Note: the PDK is modified. The flow below ran on IHP SG13G2 with a modified .lib file, in which the cells' delays, pin capacitances and power were randomly rescaled. The results are therefore not those of the original IHP SG13G2. The other PDK files (.lef, .gds, wire RC) are unchanged.

`src/rtl/sbc_led_activity_if.sv`:
```
// Front-panel activity lamp signals: raw strobes and switch levels in, stretched lamp byte out.
interface sbc_led_activity_if;
  logic [7:0] events;
  logic       lamp_test;
  logic       freeze;
  logic [7:0] fbarSbcLeds;

  modport master (
    output events,
    output lamp_test,
    output freeze,
    input  fbarSbcLeds
  );

  modport slave (
    input  events,
    input  lamp_test,
    input  freeze,
    output fbarSbcLeds
  );
endinterface

```
`src/rtl/sbc_led_activity.sv`:
```
// Activity lamp driver: synchronizes eight CPU/SBC strobes and stretches each into a
// visible lamp pulse using a shared tick prescaler, with lamp-test and freeze switches.
module sbc_led_activity #(
  parameter int CLK_HZ     = 50_000_000,
  parameter int TICK_HZ    = 1000,
  parameter int HOLD_TICKS = 50
) (
  input  logic              pll0_50MHz,
  input  logic              n_reset,
  sbc_led_activity_if.slave bus
);

  localparam int TICK_CYC = CLK_HZ / TICK_HZ;
  localparam int PW       = (TICK_CYC > 1) ? $clog2(TICK_CYC) : 1;
  localparam int CW       = $clog2(HOLD_TICKS + 1);
  localparam logic [PW-1:0] TICK_LAST = PW'(TICK_CYC - 1);
  localparam logic [CW-1:0] HOLD_LOAD = CW'(HOLD_TICKS);

  logic [7:0]    evMeta, evSync;
  logic          ltMeta, ltSync;
  logic          fzMeta, fzSync;
  logic [PW-1:0] preCnt;
  logic          tick;
  logic [CW-1:0] holdCnt [8];
  logic [7:0]    ledReg;

  // Two-flop synchronizers; strobes and switches may be asynchronous to the clock.
  always_ff @(posedge pll0_50MHz or negedge n_reset) begin
    if (!n_reset) begin
      evMeta <= '0;
      evSync <= '0;
      ltMeta <= 1'b0;
      ltSync <= 1'b0;
      fzMeta <= 1'b0;
      fzSync <= 1'b0;
    end else begin
      evMeta <= bus.events;
      evSync <= evMeta;
      ltMeta <= bus.lamp_test;
      ltSync <= ltMeta;
      fzMeta <= bus.freeze;
      fzSync <= fzMeta;
    end
  end

  // Freeze stops the stretch clock as well, so the display resumes with its phase intact.
  assign tick = !fzSync && (preCnt == TICK_LAST);

  always_ff @(posedge pll0_50MHz or negedge n_reset) begin
    if (!n_reset) begin
      preCnt <= '0;
    end else if (!fzSync) begin
      preCnt <= tick ? '0 : preCnt + PW'(1);
    end
  end

  // Level load beats the tick decrement, so a held or colliding event restarts the full stretch.
  always_ff @(posedge pll0_50MHz or negedge n_reset) begin
    if (!n_reset) begin
      for (int i = 0; i < 8; i++) begin
        holdCnt[i] <= '0;
      end
    end else if (!fzSync) begin
      for (int i = 0; i < 8; i++) begin
        if (evSync[i]) begin
          holdCnt[i] <= HOLD_LOAD;
        end else if (tick && (holdCnt[i] != '0)) begin
          holdCnt[i] <= holdCnt[i] - CW'(1);
        end
      end
    end
  end

  always_ff @(posedge pll0_50MHz or negedge n_reset) begin
    if (!n_reset) begin
      ledReg <= '0;
    end else begin
      for (int i = 0; i < 8; i++) begin
        ledReg[i] <= ltSync | (holdCnt[i] != '0);
      end
    end
  end

  assign bus.fbarSbcLeds = ledReg;

endmodule
```
`src/flat_wrapper.sv`:
```
// flat-port wrapper written by rule: the top's interface ports become plain ports
module sbc_led_activity_flat 
#(
  parameter int CLK_HZ     = 50_000_000,
  parameter int TICK_HZ    = 1000,
  parameter int HOLD_TICKS = 50
)
  (pll0_50MHz, n_reset, bus_events, bus_lamp_test, bus_freeze, bus_fbarSbcLeds);
  sbc_led_activity_if bus_i ();
  input  logic pll0_50MHz;
  input  logic n_reset;
  input wire logic [$bits(bus_i.events)-1:0] bus_events;
  input wire logic [$bits(bus_i.lamp_test)-1:0] bus_lamp_test;
  input wire logic [$bits(bus_i.freeze)-1:0] bus_freeze;
  output wire logic [$bits(bus_i.fbarSbcLeds)-1:0] bus_fbarSbcLeds;
  assign bus_i.events = bus_events;
  assign bus_i.lamp_test = bus_lamp_test;
  assign bus_i.freeze = bus_freeze;
  assign bus_fbarSbcLeds = bus_i.fbarSbcLeds;
  sbc_led_activity #(.CLK_HZ(CLK_HZ), .TICK_HZ(TICK_HZ), .HOLD_TICKS(HOLD_TICKS)) u_core (.pll0_50MHz(pll0_50MHz), .n_reset(n_reset), .bus(bus_i));
endmodule
```
`config.mk`:
```
export PLATFORM = ihp-sg13g2
export DESIGN_NAME = sbc_led_activity_flat
export DESIGN_NICKNAME = d
export VERILOG_FILES = /design/src/rtl/sbc_led_activity_if.sv /design/src/rtl/sbc_led_activity.sv /design/src/flat_wrapper.sv
export SDC_FILE = /design/constraint.sdc
export NUM_CORES = 1
export LEC_CHECK = 0
export BUFFER_PORTS_ARGS = -buffer_cell sg13g2_buf_4
export CORE_MARGIN = 30
export CORE_UTILIZATION = 55
export CTS_CLUSTER_SIZE = 5
export DETAILED_ROUTE_END_ITERATION = 8
export GPL_TIMING_DRIVEN = 1
export LIB_FILES = /design/modified/sg13g2_stdcell_typ_1p20V_25C.lib
export PLACE_DENSITY = 0.76
export SKIP_LAST_GASP = 1
export SYNTH_ARGS = -nofsm -noshare
export SYNTH_HDL_FRONTEND = slang
export SYNTH_SLANG_ARGS = --single-unit
```
`constraint.sdc`:
```
create_clock -name pll0_50MHz -period 2 [get_ports pll0_50MHz]
set_input_delay 0.4 -clock pll0_50MHz [delete_from_list [all_inputs] [get_ports pll0_50MHz]]
set_output_delay 0.4 -clock pll0_50MHz [all_outputs]
set_load 0.1 [all_outputs]
```
`ihp-sg13g2_excerpts/config.mk`:
```
# Excerpt of ihp-sg13g2/config.mk
# The design's config.mk overrides what is set with ?=.
export DONT_USE_CELLS += \
sg13g2_lgcp_1 \
sg13g2_sighold \
sg13g2_slgcp_1 \
sg13g2_dfrbp_2
export MIN_ROUTING_LAYER    ?= Metal2
export MAX_ROUTING_LAYER    ?= Metal5
```
`ihp-sg13g2_excerpts/tech.lef`:
```
# Excerpt of ihp-sg13g2/lef/sg13g2_tech.lef
LAYER Metal2
  TYPE ROUTING ;
  DIRECTION VERTICAL ;
  PITCH 0.48 ;
  WIDTH 0.20 ;
END Metal2
LAYER Metal3
  TYPE ROUTING ;
  DIRECTION HORIZONTAL ;
  PITCH 0.42 ;
  WIDTH 0.20 ;
END Metal3
LAYER Metal4
  TYPE ROUTING ;
  DIRECTION VERTICAL ;
  PITCH 0.48 ;
  WIDTH 0.20 ;
END Metal4
LAYER Metal5
  TYPE ROUTING ;
  DIRECTION HORIZONTAL ;
  PITCH 0.42 ;
  WIDTH 0.20 ;
END Metal5
# Excerpt of ihp-sg13g2/lef/sg13g2_stdcell.lef
SITE CoreSite
  CLASS CORE ;
  SIZE 0.48 BY 3.78 ;
END CoreSite
```
`ihp-sg13g2_excerpts/setRC.tcl`:
```
# Excerpt of ihp-sg13g2/setRC.tcl
# Resistance in kohm and capacitance in pF, per um of wire. Final timing uses extracted values instead.
set_layer_rc -layer Metal2 -resistance 2.53519E-03 -capacitance 1.69121E-04
set_layer_rc -layer Metal3 -resistance 1.54329E-03 -capacitance 1.82832E-04
set_layer_rc -layer Metal4 -resistance 6.31424E-04 -capacitance 1.66454E-04
set_layer_rc -layer Metal5 -resistance 6.84051E-04 -capacitance 8.57431E-05
set_wire_rc -signal -resistance 2.07259E-03 -capacitance 1.73072E-04
set_wire_rc -clock -resistance 2.48603E-03 -capacitance 1.44812E-04
```
`ihp-sg13g2_excerpts/modified/cells.lib`:
```
/* modified .lib: these are not the original PDK's values */
/* An excerpt, not the whole library; the values are the modified ones that the flow read. Cells:
   for some kinds of gate, the type with the most instances after synthesis of the first run. It
   also covers part of the worst setup path after synthesis of the first run. Some of that path's
   arcs have their delay table, with only the index points near the path's slews and loads. The
   other tables are samples, cut to their first index points. Other cells, attributes and tables are
   omitted. */
/* /design/modified/sg13g2_stdcell_typ_1p20V_25C.lib (modified) */
library (sg13g2_stdcell_typ_1p20V_25C) {
  delay_model : table_lookup;
  capacitive_load_unit (1,pf);
  leakage_power_unit : "1pW";
  time_unit : "1ns";
  voltage_unit : "1V";
  nom_voltage : 1.2;
  power_lut_template (POWER_7x7ds1) {
    variable_1 : input_transition_time;
    variable_2 : total_output_net_capacitance;
  }
  lu_table_template (TIMING_DELAY_7x7ds1) {
    variable_1 : input_net_transition;
    variable_2 : total_output_net_capacitance;
  }
  power_lut_template (passive_POWER_7x1ds1) {
    variable_1 : input_transition_time;
  }
  cell (sg13g2_a21oi_1) {
    area : 9.072;
    cell_leakage_power : 81.2787;
    pin (Y) {
      direction : "output";
      function : "!((A1*A2)+B1)";
      timing () {
        related_pin : "A1";
        timing_sense : negative_unate;
        timing_type : combinational;
        cell_rise (TIMING_DELAY_7x7ds1) {
          index_1 ("0.0186, 0.0966");
          index_2 ("0.001, 0.0234, 0.039");
          values ( \
            "0.0398737, 0.151898, 0.228426", \
            "0.0617506, 0.179488, 0.256376" \
          );
        }
      }
    }
    pin (A1) {
      direction : "input";
      capacitance : 0.00310434;
    }
    pin (A2) {
      direction : "input";
      capacitance : 0.00314097;
    }
    pin (B1) {
      direction : "input";
      capacitance : 0.00296464;
    }
  }
  cell (sg13g2_and2_1) {
    area : 9.072;
    cell_leakage_power : 114.216;
    pin (X) {
      direction : "output";
      function : "(A*B)";
      timing () {
        related_pin : "A";
        timing_sense : positive_unate;
        timing_type : combinational;
        cell_rise (TIMING_DELAY_7x7ds1) {
          index_1 ("0.0186, 0.0966, 0.174");
          index_2 ("0.001, 0.0234, 0.039");
          values ( \
            "0.0603307, 0.122925, 0.162694", \
            "0.0896234, 0.153103, 0.192804", \
            "0.108846, 0.173077, 0.212984" \
          );
        }
      }
    }
    pin (A) {
      direction : "input";
      capacitance : 0.0032799;
    }
    pin (B) {
      direction : "input";
      capacitance : 0.00327159;
    }
  }
  cell (sg13g2_buf_1) {
    area : 7.2576;
    cell_leakage_power : 80.5314;
    pin (X) {
      direction : "output";
      function : "A";
    }
    pin (A) {
      direction : "input";
      capacitance : 0.00258026;
    }
  }
  cell (sg13g2_buf_2) {
    area : 9.072;
    pin (X) {
      direction : "output";
      function : "A";
      timing () {
        related_pin : "A";
        timing_sense : positive_unate;
        timing_type : combinational;
        cell_rise (TIMING_DELAY_7x7ds1) {
          index_1 ("0.174, 0.3294, 0.6408");
          index_2 ("0.001, 0.0468");
          values ( \
            "0.111846, 0.180908", \
            "0.145152, 0.218231", \
            "0.19089, 0.273362" \
          );
        }
      }
    }
    pin (A) {
      direction : "input";
      capacitance : 0.00298596;
    }
  }
  cell (sg13g2_dfrbpq_1) {
    area : 48.9888;
    cell_leakage_power : 321.625;
    pin (Q) {
      direction : "output";
      function : "IQ";
      timing () {
        related_pin : "CLK";
        timing_sense : non_unate;
        timing_type : rising_edge;
        cell_fall (TIMING_DELAY_7x7ds1) {
          index_1 ("0.0186, 0.0966");
          index_2 ("0.001, 0.0234");
          values ( \
            "0.112628, 0.152656", \
            "0.140083, 0.180203" \
          );
        }
      }
    }
    pin (CLK) {
      direction : "input";
      capacitance : 0.00274198;
      internal_power () {
        rise_power (passive_POWER_7x1ds1) {
          index_1 ("0.0186, 0.0966, 0.174");
          values ( \
            "0.0104945, 0.0101275, 0.0101526" \
          );
        }
      }
    }
    pin (D) {
      direction : "input";
      capacitance : 0.00140542;
    }
    pin (RESET_B) {
      direction : "input";
      capacitance : 0.00503579;
    }
    ff (IQ,IQN) {
      clear : "RESET_B'";
      clocked_on : "CLK";
      next_state : "D";
    }
  }
  cell (sg13g2_inv_1) {
    area : 5.4432;
    cell_leakage_power : 54.1828;
    pin (Y) {
      direction : "output";
      function : "!(A)";
      timing () {
        related_pin : "A";
        timing_sense : negative_unate;
        timing_type : combinational;
        cell_rise (TIMING_DELAY_7x7ds1) {
          index_1 ("0.0186, 0.0966, 0.174");
          index_2 ("0.001, 0.0234");
          values ( \
            "0.0255002, 0.105272", \
            "0.0493934, 0.15795", \
            "0.0613295, 0.199677" \
          );
        }
      }
    }
    pin (A) {
      direction : "input";
      capacitance : 0.00278143;
    }
  }
  cell (sg13g2_mux2_1) {
    area : 18.144;
    cell_leakage_power : 246.339;
    pin (X) {
      direction : "output";
      function : "(!S*A0)+(S*A1)";
      timing () {
        related_pin : "A0";
        timing_sense : positive_unate;
        timing_type : combinational;
        cell_rise (TIMING_DELAY_7x7ds1) {
          index_1 ("0.0186, 0.0966, 0.174");
          index_2 ("0.001, 0.0234, 0.039");
          values ( \
            "0.0552114, 0.104564, 0.135585", \
            "0.0800298, 0.129615, 0.160704", \
            "0.0969185, 0.147128, 0.178316" \
          );
        }
      }
    }
    pin (A0) {
      direction : "input";
      capacitance : 0.00286397;
    }
    pin (A1) {
      direction : "input";
      capacitance : 0.00297115;
    }
    pin (S) {
      direction : "input";
      capacitance : 0.00520182;
    }
  }
  cell (sg13g2_nand2_1) {
    area : 7.2576;
    cell_leakage_power : 51.1847;
    pin (Y) {
      direction : "output";
      function : "!(A*B)";
      internal_power () {
        related_pin : "B";
        rise_power (POWER_7x7ds1) {
          index_1 ("0.0186, 0.0966");
          index_2 ("0.001, 0.0234");
          values ( \
            "0.00140025, 0.00150616", \
            "0.00129074, 0.00140844" \
          );
        }
      }
    }
    pin (A) {
      direction : "input";
      capacitance : 0.00323224;
    }
    pin (B) {
      direction : "input";
      capacitance : 0.00333549;
    }
  }
  cell (sg13g2_nand3b_1) {
    area : 12.7008;
    pin (Y) {
      direction : "output";
      function : "!(!A_N*B*C)";
      timing () {
        related_pin : "A_N";
        timing_sense : positive_unate;
        timing_type : combinational;
        cell_fall (TIMING_DELAY_7x7ds1) {
          index_1 ("0.0186, 0.0966, 0.174");
          index_2 ("0.001, 0.0234");
          values ( \
            "0.0898548, 0.252587", \
            "0.127097, 0.289852", \
            "0.150016, 0.312858" \
          );
        }
      }
    }
    pin (A_N) {
      direction : "input";
      capacitance : 0.00248927;
    }
    pin (B) {
      direction : "input";
      capacitance : 0.00332986;
    }
    pin (C) {
      direction : "input";
      capacitance : 0.00334862;
    }
  }
  cell (sg13g2_nor2_1) {
    area : 7.2576;
    cell_leakage_power : 78.7773;
    pin (Y) {
      direction : "output";
      function : "!(A+B)";
    }
    pin (A) {
      direction : "input";
      capacitance : 0.00443939;
    }
    pin (B) {
      direction : "input";
      capacitance : 0.00426183;
    }
  }
  cell (sg13g2_nor4_2) {
    area : 21.7728;
    pin (Y) {
      direction : "output";
      function : "!(A+B+C+D)";
      timing () {
        related_pin : "D";
        timing_sense : negative_unate;
        timing_type : combinational;
        cell_rise (TIMING_DELAY_7x7ds1) {
          index_1 ("0.0186, 0.0966");
          index_2 ("0.001, 0.0468");
          values ( \
            "0.0485674, 0.265133", \
            "0.067499, 0.285114" \
          );
        }
      }
    }
    pin (A) {
      direction : "input";
      capacitance : 0.00840796;
    }
    pin (B) {
      direction : "input";
      capacitance : 0.00834705;
    }
    pin (C) {
      direction : "input";
      capacitance : 0.00828121;
    }
    pin (D) {
      direction : "input";
      capacitance : 0.0080796;
    }
  }
  cell (sg13g2_o21ai_1) {
    area : 9.072;
    cell_leakage_power : 75.984;
    pin (Y) {
      direction : "output";
      function : "!((A1+A2)*B1)";
      timing () {
        related_pin : "A1";
        timing_sense : negative_unate;
        timing_type : combinational;
        cell_rise (TIMING_DELAY_7x7ds1) {
          index_1 ("0.0186, 0.0966, 0.174");
          index_2 ("0.001, 0.0234, 0.039");
          values ( \
            "0.046789, 0.156539, 0.231689", \
            "0.0667438, 0.179222, 0.25457", \
            "0.0797188, 0.198635, 0.274259" \
          );
        }
      }
      internal_power () {
        related_pin : "B1";
        rise_power (POWER_7x7ds1) {
          index_1 ("0.0186, 0.0966, 0.174");
          index_2 ("0.001, 0.0234, 0.039");
          values ( \
            "0.0017434, 0.00227209, 0.00226424", \
            "0.00158552, 0.00202911, 0.00206923", \
            "0.00173816, 0.0018802, 0.00202057" \
          );
        }
      }
    }
    pin (A1) {
      direction : "input";
      capacitance : 0.00357384;
    }
    pin (A2) {
      direction : "input";
      capacitance : 0.00354104;
    }
    pin (B1) {
      direction : "input";
      capacitance : 0.00340221;
    }
  }
  cell (sg13g2_or2_1) {
    area : 9.072;
    cell_leakage_power : 106.852;
    pin (X) {
      direction : "output";
      function : "(A+B)";
    }
    pin (A) {
      direction : "input";
      capacitance : 0.00328344;
    }
    pin (B) {
      direction : "input";
      capacitance : 0.00305517;
    }
  }
  cell (sg13g2_or4_1) {
    area : 14.5152;
    pin (X) {
      direction : "output";
      function : "(A+B+C+D)";
      timing () {
        related_pin : "D";
        timing_sense : positive_unate;
        timing_type : combinational;
        cell_fall (TIMING_DELAY_7x7ds1) {
          index_1 ("0.174, 0.3294");
          index_2 ("0.001, 0.0234");
          values ( \
            "0.203886, 0.297485", \
            "0.244781, 0.340061" \
          );
        }
      }
    }
    pin (A) {
      direction : "input";
      capacitance : 0.00344184;
    }
    pin (B) {
      direction : "input";
      capacitance : 0.00332121;
    }
    pin (C) {
      direction : "input";
      capacitance : 0.00327764;
    }
    pin (D) {
      direction : "input";
      capacitance : 0.00316845;
    }
  }
  cell (sg13g2_xnor2_1) {
    area : 14.5152;
    cell_leakage_power : 259.04;
    pin (Y) {
      direction : "output";
      function : "!(A^B)";
      timing () {
        related_pin : "A";
        timing_sense : non_unate;
        timing_type : combinational;
        cell_rise (TIMING_DELAY_7x7ds1) {
          index_1 ("0.0186, 0.0966, 0.174");
          index_2 ("0.001, 0.0234, 0.039");
          values ( \
            "0.056028, 0.192007, 0.284637", \
            "0.0843959, 0.22514, 0.318145", \
            "0.102019, 0.253758, 0.347566" \
          );
        }
      }
    }
    pin (A) {
      direction : "input";
      capacitance : 0.00758942;
    }
    pin (B) {
      direction : "input";
      capacitance : 0.00686922;
    }
  }
}
```
(results with the modified .lib)
# Yosys cells after proc, flatten, opt, wreduce, memory -nomap -nowiden
# Index checks and enable logic that the tools add are counted.
# word_totals
register_bits	92
in_bits	12
output_inout_bits	8
wordCells	86
# op_classes
n_addsub	9
n_eq_ne	1
mux	17
n_bitwise	9
n_reduce_logical	34
# ops
operator	count
$mux 6	16
$reduce_bool 6->1	8
$sub 6x1->6 const B	8
$add 16x1->16 const B	1
$eq 16x16->1 const B	1
$mux 16	1
$reduce_and 2->1	8
$reduce_bool 2->1	8
$logic_and 1x1->1	9
$or 1x1->1	8
$logic_not 1->1	1
$not 1->1	1

# Longest topological paths before layout
# Gate-level depths: netlist of the first run.
# logic_depth
depth_word	5
mapped_depth	8
depth_no_buf	5

# Worst setup path before layout of the first run
# Ideal clock, no wire load.
# synth_timing
path_type	register to register
start	register u_core.fzSync
end	register u_core.holdCnt[40] (netlist bit)
setup_time_ns	0.090
t_arrival_ns	1.158
required_time_ns	1.910
setup_slack_ns	0.752
path_stages_with_launch	8
n_path_buf	2
synth_period_minus_slack_ns	1.248
path_cell_list	dfrbpq_1 > nand3b_1 > buf_2 > nor4_2 > buf_2 > nand4_1 > or4_1 > nand3_1
# synth_via
elab_chain_len	5
word_cells_on_any_way	6
classes_between	bitwise: 1; reduce/logical: 5
# synth_lines
item	line	rtl
from (decl)	sbc_led_activity.sv:21	logic fzMeta, fzSync;
from (signal assigned)	sbc_led_activity.sv:42	fzSync <= fzMeta;
$logic_not 1->1	sbc_led_activity.sv:47	assign tick = !fzSync && (preCnt == TICK_LAST);
$logic_and 1x1->1	sbc_led_activity.sv:47	
$logic_and 1x1->1	sbc_led_activity.sv:67	end else if (tick && (holdCnt[i] != '0)) begin
$reduce_bool 2->1 (no line)	n/a	
$reduce_and 2->1 (no line) (*)	n/a	
to (signal, indexed assignment)	sbc_led_activity.sv:68	holdCnt[i] <= holdCnt[i] - CW'(1);
to (decl)	sbc_led_activity.sv:24	logic [CW-1:0] holdCnt [8];
# Mark *: on every way between the ends. The rest lies on a longest branch, timed or not.
# A chain may end at the register's enable or synchronous reset.

# Worst setup path after layout of the first run
# layout_timing
start	register u_core.preCnt[8]
end	register u_core.holdCnt[3] (netlist bit)
# layout_via
elab_chain_len	5
# layout_lines
item	line	rtl
from (decl)	sbc_led_activity.sv:22	logic [PW-1:0] preCnt;
from (signal assigned)	sbc_led_activity.sv:53	preCnt <= tick ? '0 : preCnt + PW'(1);
$eq 16x16->1	sbc_led_activity.sv:47	
$logic_and 1x1->1	sbc_led_activity.sv:47	
$logic_and 1x1->1	sbc_led_activity.sv:67	
$reduce_bool 2->1 (no line)	n/a	
$reduce_and 2->1 (no line)	n/a	
# Every way passes these cells.

# Cells and area after synthesis of the first run, for the excerpt's cell types
# synth_cell_usage
lib_cell	count	area_um2
dfrbpq_1	92	4507.0
o21ai_1	41	372.0
nand2_1	31	225.0
inv_1	24	130.6
nor2_1	23	166.9
or2_1	15	136.1
or4_1	13	188.7
a21oi_1	13	117.9
xnor2_1	10	145.2
mux2_1	9	163.3
nand3b_1	9	114.3
and2_1	8	72.6
buf_1	7	50.8
buf_2	3	27.2
nor4_2	1	21.8
other types (12)	111	1173.5
total	410	7612.8

# Worst setup path after synthesis of the first run, arc by arc
# Ideal clock, no wire load.
# synth_launch
path_type	register to register
launch_clock_arrival_ns	0.0000
# synth_path_arcs
lib_cell	arc	edges	in_slew_ns	load_pF	cell_delay_ns	t_out_ns
dfrbpq_1	CLK to Q	rise to fall	0.0000	0.0119	0.1255	0.1255
nand3b_1	A_N to Y	fall to fall	0.0334	0.0029	0.1110	0.2365
buf_2	A to X	fall to fall	0.0652	0.0294	0.1153	0.3518
nor4_2	D to Y	fall to rise	0.0548	0.0202	0.1484	0.5002
buf_2	A to X	rise to rise	0.1798	0.0337	0.1625	0.6627
nand4_1	B to Y	rise to fall	0.0779	0.0127	0.2199	0.8826
or4_1	D to X	fall to fall	0.2111	0.0032	0.2229	1.1055
nand3_1	C to Y	fall to rise	0.0486	0.0014	0.0522	1.1577
# synth_path_end
t_arrival_ns	1.1577
required_time_ns	1.9097
setup_slack_ns	0.7519

(results with the modified .lib)
==> summary.txt, run 1 <==
Outcome -> finished, violations left
Violated checks -> max-fanout violations
Multi-input gate area -> 2900 um^2
Dpl cell area -> 8030 um^2
Max-cap violations -> 0
Wire length per cell -> 25.7 um
Clk Latency, worst-skew pair -> 0.33 ns
Crit path kind -> reg -> reg
Post-route cell area -> 8460 um^2
Hold WS -> 0.139 ns
Hold Crit Endpoint -> u_core.evSync[4]$_DFF_PN0_
Yosys warns -> 1
Grt ovf -> 0
DR vias -> 3,193
Startpoint types -> flip-flop
Flops & latches, synth -> 92
Register area share after synthesis -> 59.2%
Drt initial violations -> 203
TritonCTS clock tree -> built
Storage cell area -> 4510 um^2
First-pass GRT wire length -> 20,000 um
VDD IR max -> 4090 uV
Clock buffer depth -> 2
Post-synth top area share -> 59.2%
Syn Area/Cell -> 18.6 um^2
Filler cells -> 689
Starting Density -> 55.5%
RD Place Congestion -> 0.479
Num CTS Buffers -> 17
HP Start -> u_core.evMeta[4]$_DFF_PN0_
Cell variety after synth -> 27
Area growth, synth to finish -> 11.1%
WHS Path Cells -> 0
Metal4 wire length -> 701 um
Initial antenna violation count -> 0
Via density -> 6.79
Critical Path Fanout Max -> 6
Cell area after synthesis -> 7610 um^2
Reg-to-reg setup timing slack -> 0.37 ns
Synth Instances -> 410
Post-layout nets -> 480
Critical register-to-register path endpoint -> u_core.holdCnt[3]$_DFFE_PN0P_
Slew headroom -> 82.5%
R2R depth -> 6
Pleak -> 242 nW
Placed cell count -> 449
Slew Viols, Final -> 0
# IOs -> 20
Largest net degree at the start of global routing -> 17
PwrDens -> 441 nW/um^2
Share of post-route cells with drive strength above 1 -> 8.94%
# rows -> 31
Yosys top cell by area -> dfrbpq_1
Crit. End Element -> flip-flop
Antenna Nets Post-Route -> 0
Total Die Area -> 31,600 um^2
1st-pass router iterations -> 4
Tightest Pin Transition -> 0.440 ns
Total negative slack -> 0 ns
Hold crit path type -> reg -> reg
Residual DRC -> 0
Antenna diodes -> 0
Tapcells -> 0
Worst r2r src -> u_core.preCnt[8]$_DFFE_PN0N_
Clk_skew -> 0.00339 ns
Root Driver -> buf_4
Setup ws final -> 0.366 ns
Die H -> 178 um
Final cell utilization of the core -> 61.6%
Metal2 wire length -> 6150 um
CP required -> 2.25 ns
Synth Net Count -> 422
Total power -> 3.73 mW
Post-CTS Setup Inserts -> 0
Port bufs -> 19
RSZ-0062 raised after global routing -> no
Place WS -> 0.396 ns
Crit path DAT -> 1.88 ns
Hpwl dp -> 9050 um
Number of global-route vias before repair -> 3,345
WL final -> 12,100 um
Top cells by area, synth -> dfrbpq_1, o21ai_1, nand2_1, nand4_1, or4_1
Clock Sinks -> 92
Die Wd -> 178 um
Min Tclk post-route -> 1.63 ns
Post-cts sizing count -> 0
Htree depth -> 4
Final setup fails -> 0
Clock transition at the registers of the reported paths -> 0.03 ns
Max-fanout violation count -> 1
Total GRT Usage -> 5.47%
Routed wl Metal3 -> 5230 um
Fmax -> 612 MHz
Post-Layout Cell Count -> 470
Prevailing post-synth register cell -> dfrbpq_1
Hold-fix buffer count after cts -> 0
Final Hold Viols -> 0
Final Cycle Share -> 81.7%
CORE AREA -> 13,700 um^2
==> flip-flops by register name, indices dropped and copies added (netlist names) <==
register,flops
u_core.bus.fbarSbcLeds,8
u_core.evMeta,8
u_core.evSync,8
u_core.fzMeta,1
u_core.fzSync,1
u_core.holdCnt,48
u_core.ltMeta,1
u_core.ltSync,1
u_core.preCnt,16
==> layout by cell type (no fill, tap or decap), drive strengths merged, types with 13 or more instances in the layout <==
cell	Yosys	routed
nor3	17	17
a21oi	13	13
nand2	31	31
o21ai	41	41
dfrbpq	92	92
or2	15	15
buf	10	70
or4	13	13
nor2	23	23
nand4	18	18
inv	24	24
nand3	19	19
==> synthesized netlist by cell type, drive strengths merged, types with 6 or more instances <==
| cell | n |
|---|---|
| or2 | 15 |
| xnor2 | 10 |
| nand2b | 8 |
| mux2 | 9 |
| nor2 | 23 |
| inv | 24 |
| nand3 | 19 |
| nand3b | 9 |
| or3 | 6 |
| a22oi | 10 |
| nor2b | 6 |
| nand4 | 18 |
| o21ai | 41 |
| nand2 | 31 |
| dfrbpq | 92 |
| nor3 | 17 |
| nor4 | 10 |
| buf | 10 |
| and3 | 6 |
| a21oi | 13 |
| or4 | 13 |
| and2 | 8 |
==> how the worst max path moves through the flow <==
| stage | startpoint | end | slack [ns] | depth (start not counted) |
|---|---|---|---|---|
| global route | u_core.preCnt[9]$_DFFE_PN0N_ | u_core.holdCnt[3]$_DFFE_PN0P_ | 0.20 | 6 |
| finish | u_core.preCnt[8]$_DFFE_PN0N_ | u_core.holdCnt[3]$_DFFE_PN0P_ | 0.37 | 6 |
| CTS | u_core.preCnt[8]$_DFFE_PN0N_ | u_core.holdCnt[3]$_DFFE_PN0P_ | 0.38 | 6 |
| detailed placement | u_core.preCnt[8]$_DFFE_PN0N_ | u_core.holdCnt[3]$_DFFE_PN0P_ | 0.40 | 6 |
| global placement | u_core.preCnt[8]$_DFFE_PN0N_ | u_core.holdCnt[3]$_DFFE_PN0P_ | 0.46 | 6 |
| floorplan | u_core.fzSync$_DFF_PN0_ | u_core.holdCnt[40]$_DFFE_PN0P_ | 0.75 | 7 |
==> worst max-delay path, stage by stage (launching register included) <==
cell and delay, ns:
dfrbpq_1 0.16, nand2_1 0.18, nor4_1 0.31, buf_1 0.20, nand4_1 0.35, or3_1 0.26
mux2_1 0.10
==> cell type report <==
cell class                      instances  share of cell area [%]
Sequential cell                        92                    53.3
Clock buffer                           21                    5.06
Multi-Input combinational cell        284                    34.3
Timing Repair Buffer                   49                    5.86
Inverter                               24                    1.54
==> cells by family after synthesis <==
| family | share of synthesized area (%) |
|---|---|
| compound gates | 8.69 |
| xor+xnor | 2.86 |
| buf+inv | 2.74 |
| flops | 59.2 |
| mux | 2.15 |
| simple gates | 24.4 |
==> metal layers <==
| layer | track usage, % | vias to the layer above | part of all wire, % |
|---|---|---|---|
| Metal1 | - | 1649 | - |
| Metal2 | 13.5 | 1438 | 51 |
| Metal3 | 8.58 | 102 | 43 |
| Metal4 | 0.427 | 4 | 5.8 |
| Metal5 | 0 | - | 0.17 |
==> power by group <==
part           switching [mW]  internal [mW]
sequential             0.0645           2.37
clock                   0.445          0.680
combinational           0.117         0.0569
No activity file was read; power rests on OpenSTA's default activity.
==> inputs of run 2 (changes only) <==
--- a/config.mk
+++ b/config.mk
@@ -5,6 +5,7 @@
 export SDC_FILE = /design/constraint.sdc
 export NUM_CORES = 1
 export LEC_CHECK = 0
+export ABC_AREA = 1
 export BUFFER_PORTS_ARGS = -buffer_cell sg13g2_buf_4
 export CORE_MARGIN = 30
 export CORE_UTILIZATION = 55
==> constraint.sdc (replaced) <==
create_clock -name pll0_50MHz -period 1.6 [get_ports pll0_50MHz]
set_input_delay 0.32 -clock pll0_50MHz [delete_from_list [all_inputs] [get_ports pll0_50MHz]]
set_output_delay 0.32 -clock pll0_50MHz [all_outputs]
set_load 0.1 [all_outputs]
(results with the modified .lib)
==> summary.txt, run 2 <==
Outcome -> finished, violations left
Violated checks -> max-fanout violations
Place WS -> 0.167 ns (-0.229 ns)
Total Die Area -> 30,000 um^2 (-5.0%)
Max-cap violations -> 0 (unchanged)
Largest net degree at the start of global routing -> 17 (unchanged)
Residual DRC -> 0 (unchanged)
Post-CTS Setup Inserts -> 0 (unchanged)
Final cell utilization of the core -> 64.2% (+2.5 points)
Number of global-route vias before repair -> 2,833 (-15%)
Crit-path cells -> inv_2 > nor2b_2 > nand3_1 > nor4_2 > nand3_1 > nor3_2 > a21oi_2 > nor3_1
Port bufs -> 19 (unchanged)
Hold crit path type -> in -> reg
Starting Density -> 57.0% (+1.5 points)
Yosys top cell by area -> dfrbpq_1
Post-route cell area -> 7930 um^2 (-6.2%)
Flops & latches, synth -> 92 (unchanged)
Grt ovf -> 0 (unchanged)
PwrDens -> 650 nW/um^2 (+47%)
Crit-path slowest cell -> nand3_1
Htree depth -> 4 (unchanged)
# rows -> 29 (-6.5%)
Final Hold Viols -> 0 (unchanged)
First-pass GRT wire length -> 16,000 um (-20%)
Fmax -> 686 MHz (+12%)
Largest registers -> u_core.holdCnt: 48 flops, u_core.preCnt: 16 flops
Die Wd -> 173 um (-2.5%)
Commonest cells post-synth -> dfrbpq_1, inv_1, nor2_1
Post-synth top area share -> 64.0% (+4.8 points)
Storage cell area -> 4510 um^2 (unchanged)
CORE AREA -> 12,400 um^2 (-9.9%)
Antenna diodes -> 0 (unchanged)
Slew Viols, Final -> 0 (unchanged)
Tapcells -> 0 (unchanged)
Total power -> 5.16 mW (+38%)
Worst path most repeated cell -> nand3_1
Min Tclk post-route -> 1.46 ns (-0.176 ns)
# IOs -> 20 (unchanged)
Most frequent cells in the layout -> dfrbpq_1, inv_1, nor2_1, o21ai_1, nand2_1
Critical Path Fanout Max -> 8 (+2)
Post-layout nets -> 486 (+1.3%)
Root Driver -> buf_4
TritonCTS clock tree -> built
Dpl cell area -> 7510 um^2 (-6.5%)
Final Cycle Share -> 91.1% (+9.4 points)
Tightest Pin Transition -> 0.263 ns (-0.177 ns)
CP delay by family, top -> simple AND/OR/NAND/NOR gates
Crit path DAT -> 1.69 ns (-0.19 ns)
Clock transition at the registers of the reported paths -> 0.03 ns (about the same)
Total GRT Usage -> 4.47% (-1.0 points)
Largest stage delay, worst path -> 0.27 ns (-0.08 ns)
Synth Instances -> 413 (+0.73%)
Max-fanout violation count -> 1 (unchanged)
Clock Sinks -> 92 (unchanged)
Clock buffer depth -> 2 (unchanged)
Most common cell after layout, fill and taps aside -> dfrbpq_1
Post-cts sizing count -> 0 (unchanged)
Via density -> 5.87 (-14%)
Synth Net Count -> 425 (+0.71%)
Prevailing post-synth register cell -> dfrbpq_1
VDD IR max -> 9080 uV (+120%)
Clk Latency, worst-skew pair -> 0.33 ns (about the same)
Area growth, synth to finish -> 12.6%
Max reg flops -> 48 (unchanged)
Slew headroom -> 89.5% (+7.1 points)
Most flops, register -> u_core.holdCnt
Register area share after synthesis -> 64.0% (+4.8 points)
RD Place Congestion -> 0.482 (+0.71%)
Crit path kind -> reg -> reg
WL final -> 9480 um (-22%)
Startpoint types -> flip-flop
Total negative slack -> 0 ns (unchanged)
Die H -> 173 um (-2.5%)
Drt initial violations -> 136 (-33%)
Top-count cell post-synth -> dfrbpq_1
Hold-fix buffer count after cts -> 0 (unchanged)
Top cells by area, synth -> dfrbpq_1, o21ai_1, nor2_1, inv_1, nand2_1
Clk_skew -> 0.00632 ns (+0.00293 ns)
Filler cells -> 598 (-13%)
Initial antenna violation count -> 0 (unchanged)
Hpwl dp -> 7160 um (-21%)
Cell area after synthesis -> 7050 um^2 (-7.4%)
Share of post-route cells with drive strength above 1 -> 10.9% (+2.0 points)
Cell variety after synth -> 23 (-15%)
Final setup fails -> 0 (unchanged)
Worst path bufs/invs -> 1 (unchanged)
Crit. End Element -> flip-flop
Antenna Nets Post-Route -> 0 (unchanged)
1st-pass router iterations -> 6 (+2)
Num CTS Buffers -> 17 (unchanged)
Setup ws final -> 0.143 ns (-0.224 ns)
RSZ-0062 raised after global routing -> no
Wire length per cell -> 19.9 um (-23%)
Pleak -> 210 nW (-14%)
Yosys warns -> 1 (unchanged)
CP required -> 1.84 ns (-0.41 ns)
Syn Area/Cell -> 17.1 um^2 (-8.1%)
Multi-input gate area -> 2120 um^2 (-27%)
DR vias -> 2,793 (-13%)
-- run 2: cell count changes in the layout (fill, tap and decap cells not counted), moves of 9 or more --
cell / delta
a21oi_1: +10
or2_1: -14
nand2_1: +16
o21ai_1: +21
nand4_1: -17
nand3_1: -16
mux2_1: -9
inv_1: +48
nor2_1: +42
or4_1: -13
a22oi_1: -10
nand3b_1: -9
-- run 2: kinds of logic after synthesis --
family	Yosys count	share of synthesized area [%]
XOR/XNOR	6	1.24
flip-flops	92	64.0
AND/OR/NAND/NOR	147	16.6
buffers and inverters	76	5.97
AO/OA/AOI/OAI	92	12.2
-- run 2: area by class of cell --
class,instances,area share (%)
Clock buffer,21,5.40
Inverter,74,5.12
Sequential cell,92,56.8
Timing Repair Buffer,44,5.97
Multi-Input combinational cell,245,26.7
-- run 2: where the power goes --
group	internal (mW)	switching, mW	total (mW)
clock	0.849	0.551	1.40
combinational	0.128	0.293	0.420
sequential	3.22	0.123	3.34
total	4.19	0.966	5.16
-- run 2: layer usage --
| layer | GRT usage, % | vias to the layer above | wire length [um] |
|---|---|---|---|
| Metal5 | 0 | - | 0 |
| Metal2 | 11.2 | 1236 | 5160 |
| Metal1 | - | 1506 | - |
| Metal3 | 7.16 | 51 | 4070 |
| Metal4 | 0 | 0 | 257 |
-- run 2: final timing paths --
path	cells after the start	slack, ns	end	from
setup / recovery	8	0.14	u_core.preCnt[15]$_DFFE_PN0N_	u_core.fzSync$_DFF_PN0_
hold / removal	1	0.07	u_core.evMeta[2]$_DFF_PN0_	bus_events[2]
setup reg to reg	8	0.14	u_core.preCnt[15]$_DFFE_PN0N_	u_core.fzSync$_DFF_PN0_
hold reg to reg	0	0.14	u_core.evSync[6]$_DFF_PN0_	u_core.evMeta[6]$_DFF_PN0_
max in group asynchronous	3	0.97	u_core.bus.fbarSbcLeds[5]$_DFF_PN0_	n_reset
min in group asynchronous	1	0.17	u_core.preCnt[5]$_DFFE_PN0N_	n_reset
-- run 2: worst register-to-register path, stage delays in order (launching register included) --
cell and delay [ns]:
dfrbpq_1 0.21, inv_2 0.07, nor2b_2 0.14, nand3_1 0.18, nor4_2 0.21, nand3_1 0.27, nor3_2 0.15, a21oi_2 0.07
nor3_1 0.07
-- run 2: metrics by stage --
step	hold slack, ns	std cells
global route	0.0179	476
detailed placement	0.134	455
CTS	0.0482	476
floorplan	0.133	413
finish	0.0659	476
global placement	0.133	455
